File: src/rtl/dmem_arbiter_if.sv
// dmem_arbiter_if
//   Bundles the two L1 request channels and the data_mem port seen by
//   dmem_arbiter.
//   slave  : arbiter side (takes requests and mem_rdata, drives acks,
//            rdata, busy and the data_mem controls)
//   master : environment side (L1 controllers plus data_mem)
// Signals:
//   req0/1, addr0/1, wdata0/1, load_ctrl0/1, store_ctrl0/1 : per-requester
//   ack0/1, rdata, busy                                     : completion
//   mem_address, mem_wdata, mem_load_control,
//   mem_store_control, mem_rdata                            : data_mem port
interface dmem_arbiter_if #(
    parameter int n = 32
);
    logic          req0;
    logic          req1;
    logic [n-3:0]  addr0;
    logic [n-3:0]  addr1;
    logic [31:0]   wdata0;
    logic [31:0]   wdata1;
    logic [2:0]    load_ctrl0;
    logic [2:0]    load_ctrl1;
    logic [1:0]    store_ctrl0;
    logic [1:0]    store_ctrl1;
    logic          ack0;
    logic          ack1;
    logic [31:0]   rdata;
    logic          busy;
    logic [n-3:0]  mem_address;
    logic [31:0]   mem_wdata;
    logic [2:0]    mem_load_control;
    logic [1:0]    mem_store_control;
    logic [31:0]   mem_rdata;

    modport slave (
        input  req0, req1, addr0, addr1, wdata0, wdata1,
               load_ctrl0, load_ctrl1, store_ctrl0, store_ctrl1, mem_rdata,
        output ack0, ack1, rdata, busy,
               mem_address, mem_wdata, mem_load_control, mem_store_control
    );

    modport master (
        output req0, req1, addr0, addr1, wdata0, wdata1,
               load_ctrl0, load_ctrl1, store_ctrl0, store_ctrl1, mem_rdata,
        input  ack0, ack1, rdata, busy,
               mem_address, mem_wdata, mem_load_control, mem_store_control
    );
endinterface

File: src/rtl/dmem_arbiter.sv
// dmem_arbiter
//   Two-requester round-robin arbiter and access sequencer for the shared
//   single-port data_mem. One request is latched, driven to the memory for
//   exactly one ACCESS cycle, the read data is registered and a one-cycle
//   ack is returned to the owner in DONE.
// Ports:
//   clk      : system clock, rising edge
//   n_reset  : synchronous active-low reset
//   bus      : dmem_arbiter_if.slave (requests, acks, rdata, busy, data_mem)
//
//   state  | meaning
//   IDLE   | waiting; arbitrate and latch a request
//   ACCESS | memory port driven with the latched access
//   DONE   | ack to owner, rdata held, last_grant updated
module dmem_arbiter #(
    parameter int n = 32
) (
    input  logic          clk,
    input  logic          n_reset,
    dmem_arbiter_if.slave bus
);

    typedef enum logic [1:0] {
        IDLE   = 2'd0,
        ACCESS = 2'd1,
        DONE   = 2'd2
    } state_t;

    state_t        state;
    logic          owner;
    logic          last_grant;
    logic [n-3:0]  lat_addr;
    logic [31:0]   lat_wdata;
    logic [2:0]    lat_load;
    logic [1:0]    lat_store;
    logic [2:0]    load_q;
    logic [1:0]    store_q;
    logic [31:0]   rdata_q;
    logic          ack0_q;
    logic          ack1_q;
    logic          busy_q;

    logic          grant_any;
    logic          grant_id;
    logic [n-3:0]  sel_addr;
    logic [31:0]   sel_wdata;
    logic [2:0]    sel_load;
    logic [1:0]    sel_store;
    logic          load_valid;

    always_comb begin
        grant_any = bus.req0 | bus.req1;
        // On contention the requester that did not win last time gets it.
        if (bus.req0 && bus.req1) begin
            grant_id = ~last_grant;
        end else begin
            grant_id = bus.req1;
        end
        if (grant_id) begin
            sel_addr  = bus.addr1;
            sel_wdata = bus.wdata1;
            sel_load  = bus.load_ctrl1;
            sel_store = bus.store_ctrl1;
        end else begin
            sel_addr  = bus.addr0;
            sel_wdata = bus.wdata0;
            sel_load  = bus.load_ctrl0;
            sel_store = bus.store_ctrl0;
        end
        load_valid = (lat_load >= 3'd1) && (lat_load <= 3'd5);
    end

    always_ff @(posedge clk) begin
        if (!n_reset) begin
            state      <= IDLE;
            owner      <= 1'b0;
            last_grant <= 1'b1;
            lat_addr   <= '0;
            lat_wdata  <= '0;
            lat_load   <= '0;
            lat_store  <= '0;
            load_q     <= '0;
            store_q    <= '0;
            rdata_q    <= '0;
            ack0_q     <= 1'b0;
            ack1_q     <= 1'b0;
            busy_q     <= 1'b0;
        end else begin
            case (state)
                IDLE: begin
                    ack0_q <= 1'b0;
                    ack1_q <= 1'b0;
                    if (grant_any) begin
                        owner     <= grant_id;
                        lat_addr  <= sel_addr;
                        lat_wdata <= sel_wdata;
                        lat_load  <= sel_load;
                        lat_store <= sel_store;
                        // Memory controls are registered so they are only
                        // live for the ACCESS cycle; a store masks the load.
                        store_q   <= sel_store;
                        load_q    <= (sel_store != 2'b00) ? 3'b000 : sel_load;
                        busy_q    <= 1'b1;
                        state     <= ACCESS;
                    end
                end
                ACCESS: begin
                    store_q <= 2'b00;
                    load_q  <= 3'b000;
                    if ((lat_store != 2'b00) || !load_valid) begin
                        rdata_q <= '0;
                    end else begin
                        rdata_q <= bus.mem_rdata;
                    end
                    ack0_q <= ~owner;
                    ack1_q <= owner;
                    state  <= DONE;
                end
                DONE: begin
                    ack0_q     <= 1'b0;
                    ack1_q     <= 1'b0;
                    busy_q     <= 1'b0;
                    last_grant <= owner;
                    state      <= IDLE;
                end
                default: begin
                    state <= IDLE;
                end
            endcase
        end
    end

    // The store strobe is gated by reset directly so a reset edge that
    // lands on ACCESS can never write the array.
    assign bus.mem_store_control = n_reset ? store_q : 2'b00;
    assign bus.mem_load_control  = load_q;
    assign bus.mem_address       = lat_addr;
    assign bus.mem_wdata         = lat_wdata;
    assign bus.rdata             = rdata_q;
    assign bus.ack0              = ack0_q;
    assign bus.ack1              = ack1_q;
    assign bus.busy              = busy_q;

endmodule

File: src/flat_wrapper.sv
// flat-port wrapper written by rule: the top's interface ports become plain ports
module dmem_arbiter_flat 
#(
    parameter int n = 32
)
  (clk, n_reset, bus_req0, bus_req1, bus_addr0, bus_addr1, bus_wdata0, bus_wdata1, bus_load_ctrl0, bus_load_ctrl1, bus_store_ctrl0, bus_store_ctrl1, bus_mem_rdata, bus_ack0, bus_ack1, bus_rdata, bus_busy, bus_mem_address, bus_mem_wdata, bus_mem_load_control, bus_mem_store_control);
  dmem_arbiter_if #(.n(n)) bus_i ();
  input  logic clk;
  input  logic n_reset;
  input wire logic [$bits(bus_i.req0)-1:0] bus_req0;
  input wire logic [$bits(bus_i.req1)-1:0] bus_req1;
  input wire logic [$bits(bus_i.addr0)-1:0] bus_addr0;
  input wire logic [$bits(bus_i.addr1)-1:0] bus_addr1;
  input wire logic [$bits(bus_i.wdata0)-1:0] bus_wdata0;
  input wire logic [$bits(bus_i.wdata1)-1:0] bus_wdata1;
  input wire logic [$bits(bus_i.load_ctrl0)-1:0] bus_load_ctrl0;
  input wire logic [$bits(bus_i.load_ctrl1)-1:0] bus_load_ctrl1;
  input wire logic [$bits(bus_i.store_ctrl0)-1:0] bus_store_ctrl0;
  input wire logic [$bits(bus_i.store_ctrl1)-1:0] bus_store_ctrl1;
  input wire logic [$bits(bus_i.mem_rdata)-1:0] bus_mem_rdata;
  output wire logic [$bits(bus_i.ack0)-1:0] bus_ack0;
  output wire logic [$bits(bus_i.ack1)-1:0] bus_ack1;
  output wire logic [$bits(bus_i.rdata)-1:0] bus_rdata;
  output wire logic [$bits(bus_i.busy)-1:0] bus_busy;
  output wire logic [$bits(bus_i.mem_address)-1:0] bus_mem_address;
  output wire logic [$bits(bus_i.mem_wdata)-1:0] bus_mem_wdata;
  output wire logic [$bits(bus_i.mem_load_control)-1:0] bus_mem_load_control;
  output wire logic [$bits(bus_i.mem_store_control)-1:0] bus_mem_store_control;
  assign bus_i.req0 = bus_req0;
  assign bus_i.req1 = bus_req1;
  assign bus_i.addr0 = bus_addr0;
  assign bus_i.addr1 = bus_addr1;
  assign bus_i.wdata0 = bus_wdata0;
  assign bus_i.wdata1 = bus_wdata1;
  assign bus_i.load_ctrl0 = bus_load_ctrl0;
  assign bus_i.load_ctrl1 = bus_load_ctrl1;
  assign bus_i.store_ctrl0 = bus_store_ctrl0;
  assign bus_i.store_ctrl1 = bus_store_ctrl1;
  assign bus_i.mem_rdata = bus_mem_rdata;
  assign bus_ack0 = bus_i.ack0;
  assign bus_ack1 = bus_i.ack1;
  assign bus_rdata = bus_i.rdata;
  assign bus_busy = bus_i.busy;
  assign bus_mem_address = bus_i.mem_address;
  assign bus_mem_wdata = bus_i.mem_wdata;
  assign bus_mem_load_control = bus_i.mem_load_control;
  assign bus_mem_store_control = bus_i.mem_store_control;
  dmem_arbiter #(.n(n)) u_core (.clk(clk), .n_reset(n_reset), .bus(bus_i));
endmodule
File: config.mk
export PLATFORM = ihp-sg13g2
export DESIGN_NAME = dmem_arbiter_flat
export DESIGN_NICKNAME = d
export VERILOG_FILES = /design/src/rtl/dmem_arbiter_if.sv /design/src/rtl/dmem_arbiter.sv /design/src/flat_wrapper.sv
export SDC_FILE = /design/constraint.sdc
export NUM_CORES = 1
export LEC_CHECK = 0
export ABC_AREA = 1
export BUFFER_PORTS_ARGS = -buffer_cell sg13g2_buf_4
export CORE_MARGIN = 20
export CORE_UTILIZATION = 44
export DETAILED_ROUTE_END_ITERATION = 10
export HOLD_SLACK_MARGIN = 0.03
export PLACE_DENSITY = 0.78
export SLEW_MARGIN = 25
export SYNTH_ARGS = -nofsm -noshare
export SYNTH_HDL_FRONTEND = slang
export SYNTH_SLANG_ARGS = --single-unit
File: constraint.sdc
create_clock -name clk -period 0.8 [get_ports clk]
set_input_delay 0.04 -clock clk [delete_from_list [all_inputs] [get_ports clk]]
set_output_delay 0.04 -clock clk [all_outputs]
set_load 0.02 [all_outputs]
# Yosys cells after proc, flatten, opt, wreduce, memory -nomap -nowiden

Cells that the tools add are included.

Flip-flop bits (word level): 111
Input port bits: 170
Output and inout bits: 102

$lt $le $gt $ge: 2
Eq/ne operators: 3
Mux-type cells: 18
Bitwise gates (word level): 3
Reduce and logical (&&, ||, !) cells: 14

Operators by type and width:

| kind                 | count |
|---|---|
| $mux W32             | 2 |
| $mux W30             | 1 |
| $reduce_bool A2 Y1   | 5 |
| $mux W3              | 3 |
| $mux W2              | 4 |
| $pmux W2 S2          | 2 |
| $pmux W1 S2          | 3 |
| $pmux W3 S2          | 1 |
| $reduce_and A2 Y1    | 3 |
| $ge A3 B1 Y1 const B | 1 |
| $le A3 B3 Y1 const B | 1 |
| $eq A2 B1 Y1 const B | 1 |
| $eq A2 B2 Y1 const B | 1 |
| $logic_and A1 B1 Y1  | 2 |
| $logic_not A2 Y1     | 1 |
| $mux W1              | 2 |
| $ne A2 B1 Y1 const B | 1 |
| $not A1 Y1           | 2 |
| $reduce_or A2 Y1     | 1 |
| $logic_not A1 Y1     | 1 |
| $logic_or A1 B1 Y1   | 1 |
| $or A1 B1 Y1         | 1 |

# Longest topological paths before layout

Gate-level depths: netlist (run 1).

Word-level depth: 7
Gate-level depth with buffers: 9
Depth with buffers taken out: 7

# Least setup slack after synthesis (run 1)

OpenSTA, ideal clock, no wires.

Path kind: register to register
From: register u_core.lat_load[2]
To: register u_core.rdata_q[10] (netlist: u_core.bus.rdata[10])
Data arrival time: 789 ps
Data required time: 678 ps
Slack: -111 ps
Cell stages (with the launch flop): 7
Buffers on the path: 1
Cells stage by stage: dfrbpq_1 > nand2_2 > inv_2 > nor4_2 > buf_8 > nand2_2 > a21oi_2

Cells in the longest elaborated chain, start to end: 5
Elaborated cells between the ends (all ways): 6
Those cells by class: order compare (2); mux (1); reduce/logical (3)

Ends and longest elaborated chain:

| item                                                | line                | RTL |
|---|---|---|
| from (decl)                                         | dmem_arbiter.sv:34  | `logic [2:0] lat_load;` |
| from (signal assigned)                              | dmem_arbiter.sv:97  | `lat_load <= sel_load;` |
| $ge A3 B1 Y1 / $le A3 B3 Y1 (equally long branches) | dmem_arbiter.sv:70  | `load_valid = (lat_load >= 3'd1) && (lat_load <= 3'd5);` |
| $logic_and A1 B1 Y1 *                               | dmem_arbiter.sv:70  |  |
| $logic_not A1 Y1 *                                  | dmem_arbiter.sv:110 | `if ((lat_store != 2'b00) \|\| !load_valid) begin` |
| $logic_or A1 B1 Y1 *                                | dmem_arbiter.sv:110 |  |
| $mux W32 *                                          | dmem_arbiter.sv:110 |  |
| to (signal assigned)                                | dmem_arbiter.sv:113 | `rdata_q <= bus.mem_rdata;` |
| to (decl)                                           | dmem_arbiter.sv:38  | `logic [31:0] rdata_q;` |

Every way passes the cells marked *; elsewhere a longest branch is shown, timed or not.
A chain may end at the register's enable or synchronous reset.

# Worst setup path after layout (run 1)

From: register u_core.last_grant
To: register u_core.load_q[2] (netlist: u_core.bus.mem_load_control[2])

Cells in the longest elaborated chain, start to end: 7
Elaborated cells between the ends (all ways): 8
Those cells by class: mux (6); bitwise (1); reduce/logical (1)

Ends and longest elaborated chain:

| item                   | line                | RTL |
|---|---|---|
| from (decl)            | dmem_arbiter.sv:31  | `logic last_grant;` |
| from (signal assigned) | dmem_arbiter.sv:123 | `last_grant <= owner;` |
| $not A1 Y1 *           | dmem_arbiter.sv:55  | `grant_id = ~last_grant;` |
| $mux W1 *              | dmem_arbiter.sv:54  | `if (bus.req0 && bus.req1) begin` |
| $mux W2                | dmem_arbiter.sv:59  | `if (grant_id) begin` |
| $reduce_bool A2 Y1     | dmem_arbiter.sv:102 | `load_q <= (sel_store != 2'b00) ? 3'b000 : sel_load;` |
| $mux W3 *              | dmem_arbiter.sv:102 |  |
| $mux W3 *              | dmem_arbiter.sv:93  | `if (grant_any) begin` |
| $pmux W3 S2 *          | dmem_arbiter.sv:89  | `case (state)` |
| to (signal assigned)   | dmem_arbiter.sv:102 |  |
| to (decl)              | dmem_arbiter.sv:36  | `logic [2:0] load_q;` |

Every way passes the cells marked *; elsewhere a longest branch is shown, timed or not. The select of a mux whose other input is x is not followed.

==> run_results.csv, run 1 <==
group,metric,value,unit
run_status,status,"complete, but fails checks",
run_status,violations,"fanout limit, setup timing",
global_routing,antenna_found_initial,0,
place,finalWeightedCongestion,0.613,
timing,setup_ws,-0.305,ns
global_routing,grt_usage,15.6,%
clocking,root_buffer,"buf_8",
cells_and_area,nets,1440,
logic_synthesis,synth_top_area_share,54.3,%
route,drc,0,
timing,max_slew_margin,90.7,%
logic_synthesis,syn_area,0.0100,mm^2
clocking,cts_buffer_depth,2,
logic_synthesis,synth_cells,591,
logic_synthesis,synth_comb_area_leader,"compound AO/OA/AOI/OAI gates",
logic_synthesis,synth_top_area_cell,"dfrbpq_1",
route,drt_first_pass_iters,5,
worst_setup_path,crit_path_end_kind,"flip-flop",
logic_synthesis,synth_common_cells,"a21oi_1, dfrbpq_1, o21ai_1",
floorplan,die_x,191,um
clocking,cts_tree,"done",
logic_synthesis,synth_flop_cell,"dfrbpq_1",
route,drt-initial-drc-count,1224,
cells_and_area,seq_area,0.00545,mm^2
worst_setup_path,critPathLaunchType,"flip-flop",
cells_and_area,fin_cells,1281,
timing,finalHoldViolCount,0,
cells_and_area,diodes,0,
logic_synthesis,yosysWarnings,1,
global_routing,grt_max_degree,17,
global_routing,grt_first_pass_wirelength,61800,um
timing,setup_violations,109,
worst_setup_path,crit_fanout,3,
logic_synthesis,synth_cell_types,23,
logic_synthesis,synth_compound_area_share,25.7,%
cells_and_area,stdcell_area,0.0213,mm^2
hold_path,hp-class,"input port to flip-flop",
floorplan,dieArea,0.0364,mm^2
power_and_ir_drop,ir_drop,0.0178,V
flow_run,maxCapViolCount,0,
route,drtAntennaViolNets,0,
floorplan,start_util,45.1,%
route,wl,54800,um
route,vias,8615,
cells_and_area,multi_input_comb_area,0.00431,mm^2
route,wirelength_metal2,27000,um
worst_setup_path,critical_path_arrival,1.28,ns
logic_synthesis,synth-xor-area-share,0,%
route,route.detailed.wl_per_inst,42.8,um
worst_setup_path,required,0.97,ns
clocking,clk-insertion-delay-late,0.30,ns
timing,fin_skew,0.00532,ns
power_and_ir_drop,power_density,886,mW/mm^2
clocking,cts_buffers,17,
global_routing,grt_pass1_vias,7360,
place,dp_slack,-0.113,ns
place,dpl.hpwl,23500,um
floorplan,core_area,0.0222,mm^2
logic_synthesis,avgSynthCellArea,17.0,um^2
timing,period_share,138,%
logic_synthesis,ys_top_cells_by_area,"dfrbpq_1, a21oi_1, o21ai_1",
route,wl_metal3,17700,um
floorplan,ios,272,
timing,min_period,1.11,ns
floorplan,rows,39,
power_and_ir_drop,finalPower,0.0189,W
place,place_area,0.0158,mm^2
worst_setup_path,path_class,"flip-flop to flip-flop",
timing,worstMarginPinSlew,0.233,ns
timing,fanout_violations,1,
timing,fmax,905,MHz
timing,rsz0062_at_grt,"yes",
logic_synthesis,muxShareOfSynthArea,0,%
route,via_per_inst,6.73,
clocking,cts.sinks,111,
timing,fin_setup_tns,-19.97,ns
clocking,path_clk_slew,0.03,ns
cells_and_area,nFillCells,323,
logic_synthesis,synth_seq_cells,111,
power_and_ir_drop,p_leak,401,nW
global_routing,grt_overflow,0,
floorplan,taps,0,
clocking,cts_max_level,4,
place,dp.cells,1051,
route,wl_metal4,9860,um
floorplan,die_h,191,um
cells_and_area,syn2layout_area_growth,113,%
place,port-buffer-count,271,
cells_and_area,drive_gt1_share,44.0,%
logic_synthesis,synthSimpleGateAreaFrac,13.0,%
logic_synthesis,synth-seq-area-share,54.3,%
logic_synthesis,yosysMostFrequentCell,"a21oi_1",
timing,finalMaxSlewViolations,0,
[registers in the layout (all words and copies together) (netlist names)]
signal / cells
u_core.owner: 1
u_core.bus.ack0: 1
u_core.bus.busy: 1
u_core.lat_store: 2
u_core.bus.ack1: 1
u_core.bus.mem_address: 30
u_core.bus.rdata: 32
u_core.lat_load: 3
u_core.state: 2
u_core.store_q: 2
u_core.last_grant: 1
u_core.bus.mem_load_control: 3
u_core.bus.mem_wdata: 32
[final cells by class]
class / instances / area share, %
Multi-Input combinational cell: 415 / 20.2
Tie cell: 111 / 3.78
Clock buffer: 29 / 3.92
Timing Repair Buffer: 601 / 46.0
Sequential cell: 111 / 25.5
Clock inverter: 1 / 0.0255
Inverter: 13 / 0.578
[worst paths after layout]
path                      from                             end  slack (ns)  depth (start not counted)
max          u_core.last_grant  u_core.bus.mem_load_control[2]       -0.31                          8
max reg2reg  u_core.last_grant  u_core.bus.mem_load_control[2]       -0.31                          8
min                    n_reset               u_core.last_grant        0.07                          3
min reg2reg  u_core.store_q[1]               u_core.store_q[1]        0.33                          2
[power breakdown]
| group | internal (W) | switching [W] | total [W] |
|---|---|---|---|
| Clock | 0.00317 | 0.00189 | 0.00506 |
| Combinational | 0.00285 | 0.00246 | 0.00531 |
| Sequential | 0.00821 | 0.000316 | 0.00853 |
| Total | 0.0142 | 0.00467 | 0.0189 |
[through the flow]
step                hold WS, ns  util [%]
finish                   0.0704      96.0
global route             0.0641      96.0
CTS                      0.0413      89.3
detailed placement        0.209      71.3
global placement          0.207      71.3
floorplan                 0.141         -
[cell families (layout without fill, tap and decap cells)]
logic type / after synthesis / count (layout)
other cells: 1 / 111
compound gates: 266 / 266
simple gates: 149 / 149
buf+inv: 64 / 644
flops: 111 / 111
[critical path, stage by stage (launching register included)]
cell,delay (ns)
dfrbpq_2,0.20
nand2_2,0.08
buf_2,0.11
nand3_1,0.10
nand3_1,0.14
buf_4,0.12
nor3_2,0.09
nor2b_1,0.06
nor2b_1,0.08
[cells in the final DEF (no fill, tap or decap), types with 2 or more instances in the layout]
cell           instances
nand2_2               58
dlygate4sd3_1        157
nand3_1               10
buf_2                 27
o21ai_1              100
nor3_2                 3
buf_8                 45
buf_4                275
nor2_2                 2
nand2b_1               4
a21oi_2               92
inv_1                  8
inv_2                  3
buf_16                49
a21oi_1               74
dfrbpq_1             106
nand2_1               59
buf_1                 77
nand3b_1               3
nor2b_1                6
dfrbpq_2               5
tiehi                111
[layer usage]
layer / track usage, % / up-vias / share of wire, %
Metal4: 2.92 / 30 / 18
Metal3: 17.8 / 987 / 32
Metal1: - / 3392 / -
Metal2: 45.4 / 4206 / 49
Metal5: 0 / - / 0.46
[what timing repair did]
item,4_1_cts,5_1_grt
hold buffers,157,0
endpoints found under the hold margin,94,0
gates cloned,0,0
setup buffers,16,34
pin swaps,14,42
endpoints found under the setup margin,105,110
resized for setup,59,153
No activity file was read; power rests on OpenSTA's default activity.
==> run 2: changes to the inputs <==
BUFFER_PORTS_ARGS = -buffer_cell sg13g2_buf_2   (was -buffer_cell sg13g2_buf_4)
SKIP_CTS_REPAIR_TIMING = 1   (was not set)
==> run 2 against run 1 <==
Against the previous run:
- the flow still finishes with violations (fanout limit, setup timing)
- critical path depth unchanged
- global-route usage down 5.7 points
- power decreased by 7.5%
- setup slack better by 0.091 ns
- routed wire length decreased by 28%
- sequential cell count did not move
- combinational power fell by 22%
- clock power fell by 3%
- core utilization is 11 points lower
- worst hold slack got worse by 0.0020 ns
- via count down 15%
- fmax is 8.9% higher
- critical path type unchanged
==> run_results.csv, run 2 (synthesized netlist as in run 1, its figures left out) <==
group,metric,value,unit
timing,worstMarginPinSlew,0.204,ns
cells_and_area,layout_common_cells,"buf_2, dlygate4sd3_1, tiehi, dfrbpq_1, a21oi_1",
run_status,violations,"fanout limit, setup timing",
clocking,cts_buffer_depth,2,
floorplan,start_util,45.1,%
hold_path,holdPathStages,4,
worst_setup_path,path_common_cell,"buf_16",
worst_setup_path,slowest_delay,0.20,ns
place,dp_slack,-0.280,ns
cells_and_area,stdcell_area,0.0189,mm^2
cells_and_area,nFillCells,682,
timing,setup_ws,-0.215,ns
clocking,cts_buffers,17,
power_and_ir_drop,cell_internal_pwr,0.0135,W
global_routing,grtUsagemetal2,26.3,%
route,drc,0,
power_and_ir_drop,switchingPower,0.00396,W
worst_setup_path,crit_chain,"nor2_2 -> nand2_2 -> buf_8 -> inv_16 -> buf_16 -> buf_16 -> o21ai_1 -> a21oi_1",
worst_setup_path,r2r_slack,-0.21,ns
timing,fin_skew,0.00417,ns
route,route.detailed.wl_per_inst,31.5,um
global_routing,grt_overflow,0,
hold_path,min_to,"u_core.lat_load[2]",
worst_setup_path,crit_path_end_kind,"flip-flop",
timing,fanout_violations,1,
floorplan,die_h,191,um
timing,max_slew_margin,91.9,%
worst_setup_path,worstReg2RegEnd,"u_core.bus.mem_address[26]",
clocking,root_buffer,"buf_8",
timing,finalMaxSlewViolations,0,
power_and_ir_drop,ir_drop,0.0134,V
cells_and_area,multi_input_comb_area,0.00412,mm^2
cells_and_area,diodes,0,
clocking,cts_tree,"done",
hold_path,hp-start,"bus_load_ctrl1[2]",
floorplan,die_x,191,um
clocking,cts.sinks,111,
cells_and_area,syn2layout_area_growth,88.2,%
floorplan,core_area,0.0222,mm^2
floorplan,taps,0,
clocking,clk-insertion-delay-late,0.30,ns
power_and_ir_drop,swShare,22.7,%
floorplan,dieArea,0.0364,mm^2
worst_setup_path,worst_path_max_delay_cell,"dfrbpq_2",
cells_and_area,drive_gt1_share,40.0,%
route,vias,7352,
timing,fmax,986,MHz
power_and_ir_drop,clkPwrFrac,28.1,%
flow_run,maxCapViolCount,0,
global_routing,antenna_found_initial,0,
timing,finalHoldViolCount,0,
global_routing,gr-usage-metal4,0.284,%
timing,min_period,1.01,ns
route,drt-initial-drc-count,744,
timing,rsz0062_at_grt,"yes",
cells_and_area,nets,1418,
global_routing,grt.busiest_layer,"Metal2",
global_routing,grt_pass1_vias,5901,
power_and_ir_drop,p_leak,448,nW
place,place_area,0.0144,mm^2
cells_and_area,seq_area,0.00545,mm^2
route,drt_first_pass_iters,5,
timing,timing.hold.ws,0.0684,ns
worst_setup_path,critical_path_arrival,1.17,ns
power_and_ir_drop,power_density,928,mW/mm^2
power_and_ir_drop,p_comb_share,23.6,%
global_routing,grt_usage,9.93,%
route,drtAntennaViolNets,0,
route,wl,39600,um
floorplan,rows,39,
worst_setup_path,r2r_cells,8,
power_and_ir_drop,p_seq_share,48.3,%
worst_setup_path,reg2reg_from,"u_core.state[0]",
run_status,status,"complete, but fails checks",
worst_setup_path,required,0.96,ns
floorplan,ios,272,
route,wirelength_metal2,22200,um
timing,setup_violations,108,
clocking,cts_max_level,4,
hold_path,hp-class,"input port to flip-flop",
global_routing,grt_first_pass_wirelength,41000,um
route,wl_metal3,13700,um
global_routing,grt_use_metal3,14.6,%
clocking,path_clk_slew,0.03,ns
place,port-buffer-count,271,
worst_setup_path,critPathLaunchType,"flip-flop",
route,via_per_inst,5.84,
place,finalWeightedCongestion,0.608,
timing,period_share,127,%
route,wl_metal4,3730,um
worst_setup_path,path_class,"flip-flop to flip-flop",
cells_and_area,final_common_cell,"buf_2",
place,dpl.hpwl,23000,um
worst_setup_path,crit_fanout,7,
global_routing,grt_max_degree,17,
## run 2: through the flow
step | utilization, % | total power [W] | setup TNS [ns] | instances
after CTS | 68.6 | 0.0162 | -14.55 | 1090
after floorplan | - | 0.0100 | -3.33 | 701
after global placement | 64.6 | 0.0113 | -7.63 | 1055
final | 84.9 | 0.0175 | -14.07 | 1259
after detailed placement | 64.8 | 0.0113 | -13.77 | 1060
after global routing | 84.9 | 0.0180 | -20.04 | 1259
## run 2: power groups by stage
| stage | Clock [W] | Sequential [W] | Combinational [W] |
|---|---|---|---|
| 6_report | 0.00492 | 0.00844 | 0.00413 |
| 5_1_grt | 0.00514 | 0.00847 | 0.00437 |
| 4_1_cts | 0.00488 | 0.00840 | 0.00287 |
| 3_5_place_dp | 0 | 0.00847 | 0.00285 |
| 3_3_place_gp | 0 | 0.00845 | 0.00280 |
| 2_1_floorplan | 0 | 0.00873 | 0.00127 |
## run 2: layer usage
layer	vias to the layer above	share of wire, %
Metal1	3348	-
Metal2	3513	56
Metal3	479	34
Metal4	12	9.4
Metal5	-	0.15
## run 2: area by class of cell
cell class                      instances  area share (%)
Clock inverter                          1          0.0289
Sequential cell                       111            28.9
Inverter                               13           0.760
Multi-Input combinational cell        415            21.8
Tie cell                              111            4.27
Clock buffer                           29            4.44
Timing Repair Buffer                  579            39.8
## run 2: how the worst max path moves through the flow
stage | start | endpoint | slack (ns) | cells past startpoint
after global routing | u_core.state[0] | u_core.bus.mem_address[26] | -0.29 | 8
after CTS | u_core.state[0] | u_core.bus.mem_wdata[13] | -0.29 | 8
after floorplan | u_core.lat_load[2] | u_core.bus.rdata[10] | -0.11 | 6
after detailed placement | u_core.state[0] | u_core.bus.mem_wdata[13] | -0.28 | 8
final | u_core.state[0] | u_core.bus.mem_address[26] | -0.21 | 8
after global placement | u_core.state[0] | u_core.bus.mem_wdata[0] | -0.11 | 6
## run 2: critical path, delay by kind of cell, from the launching register on
kind | cells | cell delay, ns
DFF | 1 | 0.20
AOI/OAI and AO/OA | 2 | 0.22
buffers and inverters | 4 | 0.30
and+or+nand+nor | 2 | 0.15
==> run 3: changes to the inputs <==
CAP_MARGIN = 0   (was not set)
SKIP_CTS_REPAIR_TIMING = not set   (was 1)
==> run 3 against run 2 <==
Against the previous run:
- the flow still finishes with violations (fanout limit, setup timing)
- global-route usage rose by 4.3 points
- via count up 6.5%
- sequential power hardly changed
- first-iteration DRC count grew 17%
- largest cell class unchanged
- critical endpoint is now u_core.bus.mem_address[29]
- clock power about the same
==> run_results.csv, run 3 (synthesized netlist as in run 1, its figures left out) <==
group,metric,value,unit
timing,worstMarginPinSlew,0.202,ns
timing,min_period,1.01,ns
route,via_per_inst,6.09,
worst_setup_path,critPathLaunchType,"flip-flop",
timing,setup_violations,109,
global_routing,antenna_found_initial,0,
floorplan,dieArea,0.0364,mm^2
worst_setup_path,cp-endpoint,"u_core.bus.mem_address[29]",
timing,max_slew_margin,91.9,%
place,place_area,0.0144,mm^2
worst_setup_path,required,0.97,ns
global_routing,grt_max_degree,17,
worst_setup_path,critical_path_arrival,1.19,ns
place,dpl.hpwl,23000,um
flow_run,maxCapViolCount,0,
global_routing,grt_usage,14.2,%
timing,fin_setup_tns,-15.48,ns
place,dp_slack,-0.280,ns
floorplan,die_x,191,um
cells_and_area,layout_common_cells,"buf_2, dlygate4sd3_1, tiehi, dfrbpq_1, o21ai_1",
power_and_ir_drop,ir_drop,0.0155,V
hold_path,hp-class,"input port to flip-flop",
route,route.detailed.wl_per_inst,34.0,um
clocking,cts_max_level,4,
timing,fanout_violations,1,
clocking,cts_buffer_depth,2,
cells_and_area,drive_gt1_share,42.4,%
global_routing,grt_first_pass_wirelength,57100,um
timing,fin_skew,0.00387,ns
clocking,cts_tree,"done",
cells_and_area,diodes,0,
worst_setup_path,reg2reg_from,"u_core.state[0]",
clocking,path_clk_slew,0.03,ns
floorplan,taps,0,
cells_and_area,final_common_cell,"buf_2",
cells_and_area,utilization,88.8,%
run_status,status,"complete, but fails checks",
worst_setup_path,path_class,"flip-flop to flip-flop",
power_and_ir_drop,finalPower,0.0180,W
worst_setup_path,crit_path_end_kind,"flip-flop",
floorplan,die_h,191,um
route,drtAntennaViolNets,0,
place,port-buffer-count,271,
timing,rsz0062_at_grt,"yes",
place,finalWeightedCongestion,0.608,
route,vias,7833,
timing,finalMaxSlewViolations,0,
timing,fmax,988,MHz
worst_setup_path,worstReg2RegEnd,"u_core.bus.mem_address[29]",
power_and_ir_drop,p_leak,430,nW
worst_setup_path,crit_fanout,7,
route,wl,43700,um
worst_setup_path,r2r_slack,-0.21,ns
timing,finalHoldViolCount,0,
floorplan,core_area,0.0222,mm^2
run_status,violations,"fanout limit, setup timing",
cells_and_area,syn2layout_area_growth,96.8,%
timing,setup_ws,-0.212,ns
floorplan,ios,272,
power_and_ir_drop,power_density,911,mW/mm^2
clocking,cts_buffers,17,
timing,period_share,127,%
cells_and_area,nets,1445,
floorplan,rows,39,
floorplan,start_util,45.1,%
clocking,cts.sinks,111,
global_routing,grt_pass1_vias,7164,
clocking,clk-insertion-delay-late,0.30,ns
worst_setup_path,startpoint,"u_core.state[0]",
clocking,root_buffer,"buf_8",
route,drt-initial-drc-count,873,
route,drc,0,
route,drt_first_pass_iters,5,
cells_and_area,stdcell_area,0.0197,mm^2
worst_setup_path,r2r_cells,8,
global_routing,grt_overflow,0,
run 3: cell count changes in the layout (fill, tap and decap cells not counted), moves of 2 or more:
cell,change
a21oi_1,-24
a21oi_2,+24
buf_1,+14
buf_16,+12
buf_2,-2
buf_8,+2
inv_4,-2
nand2_1,-3
nand2_2,+3
run 3: how the worst min path moves through the flow:
stage / to / slack, ns / depth (start not counted) / from
finish: u_core.lat_load[0] / 0.11 / 5 / bus_load_ctrl0[0]
global route: u_core.lat_load[2] / 0.11 / 4 / bus_load_ctrl1[2]
global placement: u_core.bus.rdata[22] / 0.21 / 3 / bus_mem_rdata[22]
floorplan: u_core.bus.rdata[2] / 0.14 / 2 / bus_mem_rdata[2]
detailed placement: u_core.bus.rdata[21] / 0.21 / 3 / bus_mem_rdata[21]
CTS: u_core.store_q[0] / 0.05 / 6 / bus_store_ctrl0[0]
run 3: through the flow:
step                instances  hold slack (ns)
floorplan                 701            0.141
global placement         1055            0.207
detailed placement       1060            0.212
CTS                      1259           0.0533
global route             1286            0.107
finish                   1286            0.109
run 3: final cells by class:
| cell class | instances | area (um^2) |
|---|---|---|
| clock buffers | 29 | 836 |
| clock inverters | 1 | 5.44 |
| fillers | 567 | 2500 |
| inverters | 13 | 172 |
| multi-input cells | 415 | 4260 |
| flip-flops and latches | 111 | 5450 |
| tie cells | 111 | 806 |
| repair buffers | 606 | 8190 |
run 3: repair_timing:
item,4_1_cts,5_1_grt
setup buffers,12,29
hold buffers,157,0
pin swaps,22,38
endpoints found under the setup margin,109,109
gates resized for setup,100,99
cloned,0,0
hold endpoints to repair,95,0
run 3: power by group:
group / switching, W / internal (W) / total, W
registers: 0.000235 / 0.00821 / 0.00845
logic: 0.00218 / 0.00240 / 0.00458
clock network: 0.00177 / 0.00317 / 0.00493
run 3: metal layers:
metal | GRT usage (%) | routed length, um | up-vias
Metal5 | 0 | 31 | -
Metal4 | 2.32 | 5630 | 12
Metal3 | 16.6 | 14600 | 649
Metal2 | 41.4 | 23400 | 3763
Metal1 | - | - | 3409
run 3: critical path, stage by stage, from the launching register on:
cell and delay (ns):
dfrbpq_2 0.20, nor2_2 0.08, nand2_2 0.09, buf_8 0.11, buf_8 0.08, buf_16 0.08, buf_8 0.08, a21oi_2 0.09
a21oi_2 0.08
